==> src/rtl/seq_detect_param_if.sv <==
// seq_detect_param_if: serial stream, control and match-status signals of the sequence detector
interface seq_detect_param_if #(
  parameter int CNT_W = 8
);
  logic             data_valid;
  logic             data;
  logic             overlap_en;
  logic             clr_cnt;
  logic             flag;
  logic [CNT_W-1:0] match_cnt;
  modport master (output data_valid, data, overlap_en, clr_cnt, input flag, match_cnt);
  modport slave  (input data_valid, data, overlap_en, clr_cnt, output flag, match_cnt);
endinterface

==> src/rtl/seq_detect_param.sv <==
// seq_detect_param: masked sliding-window bit-sequence detector with overlap mode and saturating match counter
module seq_detect_param #(
  parameter int                 SEQ_LEN = 4,
  parameter logic [SEQ_LEN-1:0] PATTERN = 4'b1011,
  parameter logic [SEQ_LEN-1:0] MASK    = 4'b1111,
  parameter int                 CNT_W   = 8
) (
  input logic               clk,
  input logic               rst,
  seq_detect_param_if.slave bus
);
  localparam int FW = $clog2(SEQ_LEN);
  localparam logic [FW-1:0] FULL = FW'(SEQ_LEN - 1);
  // Only the youngest SEQ_LEN-1 bits are kept; the oldest history bit would fall out of every window.
  logic [SEQ_LEN-2:0] hist;
  logic [SEQ_LEN-1:0] window;
  logic [FW-1:0]      fill, fill_nxt;
  logic [CNT_W-1:0]   cnt_nxt;
  logic               match;
  always_comb begin
    window   = {hist, bus.data};
    match    = bus.data_valid && fill == FULL && ((window ^ PATTERN) & MASK) == '0;
    fill_nxt = !bus.data_valid ? fill :
               match           ? (bus.overlap_en ? fill : '0) :
               fill == FULL    ? fill : fill + FW'(1);
    cnt_nxt  = bus.clr_cnt                       ? '0 :
               (match && !(&bus.match_cnt))      ? bus.match_cnt + CNT_W'(1) : bus.match_cnt;
  end
  always_ff @(posedge clk or negedge rst)
    if (!rst) begin
      hist          <= '0;
      fill          <= '0;
      bus.flag      <= 1'b0;
      bus.match_cnt <= '0;
    end else begin
      if (bus.data_valid) hist <= window[SEQ_LEN-2:0];
      fill          <= fill_nxt;
      bus.flag      <= match;
      bus.match_cnt <= cnt_nxt;
    end
endmodule
==> src/flat_wrapper.sv <==
// flat-port wrapper written by rule: the top's interface ports become plain ports
module seq_detect_param_flat 
#(
  parameter int                 SEQ_LEN = 4,
  parameter logic [SEQ_LEN-1:0] PATTERN = 4'b1011,
  parameter logic [SEQ_LEN-1:0] MASK    = 4'b1111,
  parameter int                 CNT_W   = 8
)
  (clk, rst, bus_data_valid, bus_data, bus_overlap_en, bus_clr_cnt, bus_flag, bus_match_cnt);
  seq_detect_param_if #(.CNT_W(CNT_W)) bus_i ();
  input logic clk;
  input logic rst;
  input wire logic [$bits(bus_i.data_valid)-1:0] bus_data_valid;
  input wire logic [$bits(bus_i.data)-1:0] bus_data;
  input wire logic [$bits(bus_i.overlap_en)-1:0] bus_overlap_en;
  input wire logic [$bits(bus_i.clr_cnt)-1:0] bus_clr_cnt;
  output wire logic [$bits(bus_i.flag)-1:0] bus_flag;
  output wire logic [$bits(bus_i.match_cnt)-1:0] bus_match_cnt;
  assign bus_i.data_valid = bus_data_valid;
  assign bus_i.data = bus_data;
  assign bus_i.overlap_en = bus_overlap_en;
  assign bus_i.clr_cnt = bus_clr_cnt;
  assign bus_flag = bus_i.flag;
  assign bus_match_cnt = bus_i.match_cnt;
  seq_detect_param #(.SEQ_LEN(SEQ_LEN), .PATTERN(PATTERN), .MASK(MASK), .CNT_W(CNT_W)) u_core (.clk(clk), .rst(rst), .bus(bus_i));
endmodule
==> config.mk <==
export PLATFORM = asap7
export DESIGN_NAME = seq_detect_param_flat
export DESIGN_NICKNAME = d
export VERILOG_FILES = /design/src/rtl/seq_detect_param_if.sv /design/src/rtl/seq_detect_param.sv /design/src/flat_wrapper.sv
export SDC_FILE = /design/constraint.sdc
export NUM_CORES = 1
export LEC_CHECK = 0
export ABC_CLOCK_PERIOD_IN_PS = 320
export BUFFER_PORTS_ARGS = -buffer_cell BUFx4_ASAP7_75t_R
export CAP_MARGIN = 20
export CORE_MARGIN = 1.2
export CORE_UTILIZATION = 45
export CORNER = TC
export CTS_CLUSTER_DIAMETER = 30
export CTS_CLUSTER_SIZE = 10
export DETAILED_ROUTE_END_ITERATION = 10
export GPL_ROUTABILITY_DRIVEN = 0
export HOLD_SLACK_MARGIN = 8.0
export PLACE_DENSITY = 0.67
export REMOVE_ABC_BUFFERS = 1
export SETUP_SLACK_MARGIN = 15.0
export SKIP_LAST_GASP = 1
export SYNTH_ARGS = -nofsm -noshare
export SYNTH_HDL_FRONTEND = slang
export SYNTH_SLANG_ARGS = --single-unit
==> constraint.sdc <==
# times in ps, capacitances in fF
create_clock -name clk -period 320 [get_ports clk]
set_input_delay 32 -clock clk [delete_from_list [all_inputs] [get_ports clk]]
set_output_delay 32 -clock clk [all_outputs]
set_load 0.5 [all_outputs]
Word-level counts from Yosys, hierarchy flattened. Cells that the tools add are included.

Register bits after elaboration: 14. Bits of input ports: 6. Output and inout bits: 9. Word-level logic and storage cells: 23.

Add/subtract/negate cells: 2. Equal/unequal tests: 3. Mux-type cells: 5. Bitwise operators: 1. Reductions and logical operators: 8.

Operator list (number): 8-bit two-way mux (2); 8-bit by 1-bit adder with 8-bit output, second input constant (1); 8-bit AND reduction (1); 2-bit two-way mux (3); 4-bit logical NOT (1); 1-bit logical AND (3); 3-bit NOT (1); 3-bit AND reduction (1); 2-bit by 1-bit adder with 2-bit output, second input constant (1); 2-bit == test, second input constant (1); 2-bit by 1-bit != test with 1-bit output, second input constant (1); 2-bit != test, second input constant (1); 2-bit nonzero test (1); 1-bit logical NOT (1).

Longest topological paths before layout.
Word-level depth: 6. Mapped depth: 7. Mapped depth without buffers: 5.

Least setup slack after synthesis. Ideal clock, no wire load.

Path type: register -> register. From: register u_core.hist[0]. To: register, netlist name u_core.bus.match_cnt[4]. Library setup time: 18.9 ps. Data arrival time: 238.0 ps. Required time: 301.1 ps. Slack: 63.2 ps. Cell stages (with the launch flop): 7. Path buffers: 1. Clock period less this slack: 256.8 ps. Cell sequence: DFFASRHQNx1 -> OR2x2 -> OR5x1 -> BUFx6f -> INVx8 -> AND5x1 -> OA21x2.

Cells in the longest elaborated chain, start to end: 5.

Ends and longest elaborated chain: start: declaration (line seq_detect_param.sv:15) `logic [SEQ_LEN-2:0] hist;`; start signal: assignment (line seq_detect_param.sv:36) `if (bus.data_valid) hist <= window[SEQ_LEN-2:0];`; 3-bit NOT (no line); 4-bit logical NOT (line seq_detect_param.sv:22) `match = bus.data_valid && fill == FULL && ((window ^ PATTERN) & MASK) == '0;`; 1-bit logical AND (line seq_detect_param.sv:22); named net u_core.match (line seq_detect_param.sv:19) `logic match;`; 1-bit logical AND (line seq_detect_param.sv:27) `(match && !(&bus.match_cnt)) ? bus.match_cnt + CNT_W'(1) : bus.match_cnt;`; 2-bit nonzero test (no line).

The timed path passes the listed nets, and every way through them passes these cells. A chain may end at the register's enable or synchronous reset.

Worst setup path in the final report.
From: register u_core.hist[0]. To: register, netlist name u_core.bus.match_cnt[4].

Cells in the longest elaborated chain, start to end: 5.

Ends and longest elaborated chain (line): 3-bit NOT (no line); 4-bit logical NOT (seq_detect_param.sv:22); 1-bit logical AND (seq_detect_param.sv:22); named net u_core.match (seq_detect_param.sv:19); 1-bit logical AND (seq_detect_param.sv:27); 2-bit nonzero test (no line).

The timed path passes the listed nets, and every way through them passes these cells.

==> results.md <==
* Largest net degree at the start of global routing at 15
* Fillcell total at 141
* Clk root buf: BUFx2
* Die Wd at 7.535 um
* Worst setup SP type: flip-flop
* Busiest grt layer: M2
* Final Routed Wirelength at 205 um
* Crit Path Max Fanout at 8
* Final WS setup at 30.56 ps
* Share of Yosys cell area claimed by the top area cell type at 0.4472
* Vias in the first global route at 836
* CTS max path bufs at 2
* Maximum VDD drop at 2.220 mV
* Residual DRC count at 0
* Worst Setup SP: u_core.hist[0]$_DFFE_PN0P_
* Sequential share of the synthesized area at 0.4472
* Routed len/inst at 1.340 um
* Yosys cell types at 21
* CTS tree: built
* GR Util M2 at 0.1071
* M4 global-route usage at 0.01723
* FF+latch count, synth at 14
* Combinational group share of total power at 0.145
* MaxCap Viol Count at 0
* Pre-CTS setup slack at 34.85 ps
* Setup violators final at 0
* Max-slew violations at 0
* Placement Rows at 18
* Layout area overhead at 28.38%
* Part of the power in registers at 0.432
* Clock share of power at 0.423
* Post-Layout Inst Area at 15.24 um2
* Drt first pass iters at 3
* Final nets at 124
* Cell taking the most area after synthesis: DFFASRHQNx1
* M3 global-route usage at 0.08648
* Critical path class: reg -> reg
* Asr flop ratio synth at 1.000
* H-tree Lvls at 1
* Synth Instances at 85
* Yosys warns at 1
* Num CTS Buffers at 3
* Top FF cell, synth: DFFASRHQNx1
* DR vias at 851
* Worst skew pair latency at 42 ps
* Sw frac at 0.2900
* Final Cycle Share at 0.9045
* Flop2flop setup slack at 31 ps
* Drt initial violations at 40
* Reg2reg path depth at 5
* Global-route wire length before repair at 356 um
* Starting Density at 0.4811
* Grt ovf at 0
* Int Pwr at 61.60 uW
* GRT Total Usage at 0.04803
* Buffers on Ports at 14
* Hold Path Class: in -> reg
* Setup_tns at 0 ps
* Placed inst area at 14.62 um2
* Vias per inst at 5.562
* FF/Latch Area at 5.307 um2
* Fraction of layout cells with a size suffix above 1 at 0.3248
* Switch Pwr at 25.17 uW
* Antenna Nets Post-Route at 0
* Tmin final at 289.4 ps
* Outcome: completed
* CP arrival at 316 ps
* Die height at 7.535 um
* Worst setup EP type: flip-flop
* Least-Margin Pin Slew at 96.94 ps
* Worst setup endpoint: u_core.bus.match_cnt[4]$_DFFE_PN0P_
* Fmax achieved at 3455 MHz
* Crit path required time at 347 ps
* Syn Std Cell Area at 11.87 um2
* Critical R2R Launch: u_core.hist[0]$_DFFE_PN0P_
* Core Util, Final at 0.6176
* PD cells at 5696 nW/um2
* I/O pin count at 15
* RSZ-0062 raised after global routing: no
* Leakage at 11.55 nW
* Worst-path clk slew at 25 ps
* Diodes inserted at 0
* Core area at 24.67 um2
* Total power at 86.78 uW
* Worst rel slew slack at 0.6971
* Worst Skew at 2.071 ps
* Post_cts resized at 0
* Critical R2R Capture: u_core.bus.match_cnt[4]$_DFFE_PN0P_
* Syn avg cell area at 0.1396 um2
* Most frequent cells after synthesis: DFFASRHQNx1, INVx1, OR3x1
* Clk sink count at 14
* Final hold vios at 0
* Die area at 56.78 um2
* Area of the multi-input gates at 5.395 um2
* Leading post-synthesis cells by cell area: DFFASRHQNx1, OR3x1, INVx1
* Detail Placement HPWL at 159.7 um
==> flip-flops by register name, indices dropped and copies added, names as in the netlist <==
name and flops:
u_core.bus.match_cnt 8, u_core.hist 3, u_core.fill 2, u_core.bus.flag 1
==> layout by cell type (no fill, tap or decap) <==
master       synthesis  final
AND3x1               2      2
AND5x1               5      5
AO21x1               4      4
AO21x2               3      3
AO31x2               1      1
AOI21x1              1      1
BUFx2                0      6
BUFx4                0     14
BUFx8                0      1
DFFASRHQNx1         14     14
INVx1               14     14
INVx3                1      1
INVx8                1      1
NAND2x1              4      4
NOR2x1               7      7
NOR3x1               1      1
OA21x2               6      6
OA31x2               2      2
OR2x2                3      3
OR3x1               10     10
OR4x1                2      2
OR5x1                1      1
TIEHIx1              1     14
==> power groups by stage <==
| stage | clock, mW | sequential, mW | combinational, mW |
|---|---|---|---|
| 6_report | 0.0367 | 0.0375 | 0.0126 |
| 5_1_grt | 0.0384 | 0.0376 | 0.0134 |
| 4_1_cts | 0.0372 | 0.0375 | 0.0126 |
| 3_5_place_dp | 0 | 0.0386 | 0.0119 |
| 3_3_place_gp | 0 | 0.0386 | 0.0118 |
| 2_1_floorplan | 0 | 0.0384 | 0.00739 |
==> timing repair <==
action,4_1_cts,5_1_grt
hold buffers,3,0
endpoints found under the hold margin,15,0
setup buffers,0,0
==> routing by layer <==
layer / part of all wire / up-vias / routed length (um)
M7: 0 / - / 0
M6: 0 / 0 / 0
M5: 0.044 / 0 / 9
M4: 0.054 / 12 / 11
M3: 0.48 / 31 / 98
M2: 0.41 / 468 / 85
M1: - / 340 / -
==> stage by stage <==
step                      hold slack [ps]  cells
after global placement              38.25    146
final                               17.12    153
after detailed placement            38.18    146
after floorplan                     10.84     96
after CTS                           16.26    153
after global routing                14.71    153
==> how the worst min path moves through the flow <==
stage | from | end | slack [ps] | cells past startpoint
after floorplan | rst | u_core.bus.flag$_DFF_PN0_ | 11 | 0
after global placement | rst | u_core.bus.match_cnt[5]$_DFFE_PN0P_ | 38 | 1
after detailed placement | rst | u_core.bus.match_cnt[5]$_DFFE_PN0P_ | 38 | 1
after CTS | bus_data | u_core.hist[0]$_DFFE_PN0P_ | 16 | 2
after global routing | bus_data | u_core.hist[0]$_DFFE_PN0P_ | 15 | 2
final | bus_data | u_core.hist[0]$_DFFE_PN0P_ | 17 | 2
==> worst max-delay path: stages, from the launching register on <==
cell and delay [ps]:
DFFASRHQNx1 72, OR2x2 31, OR5x1 86, INVx8 20, AND5x1 42, OA21x2 22
==> logic make-up after synthesis <==
group                  Yosys count  share of synthesized area
AND/OR/NAND/NOR                 35                     0.2813
buffers and inverters           18                    0.09459
AO/OA/AOI/OAI                   17                     0.1732
flip-flops                      14                     0.4472
other                            1                   0.003686
==> final cells by class <==
type,count,area share
multi-input cells,52,0.3541
flip-flops and latches,14,0.3483
repair buffers,17,0.1081
well taps,36,0.06890
inverters,16,0.05455
tie cells,14,0.04019
clock buffers,4,0.02584
Power figures use the tool's default switching activity.
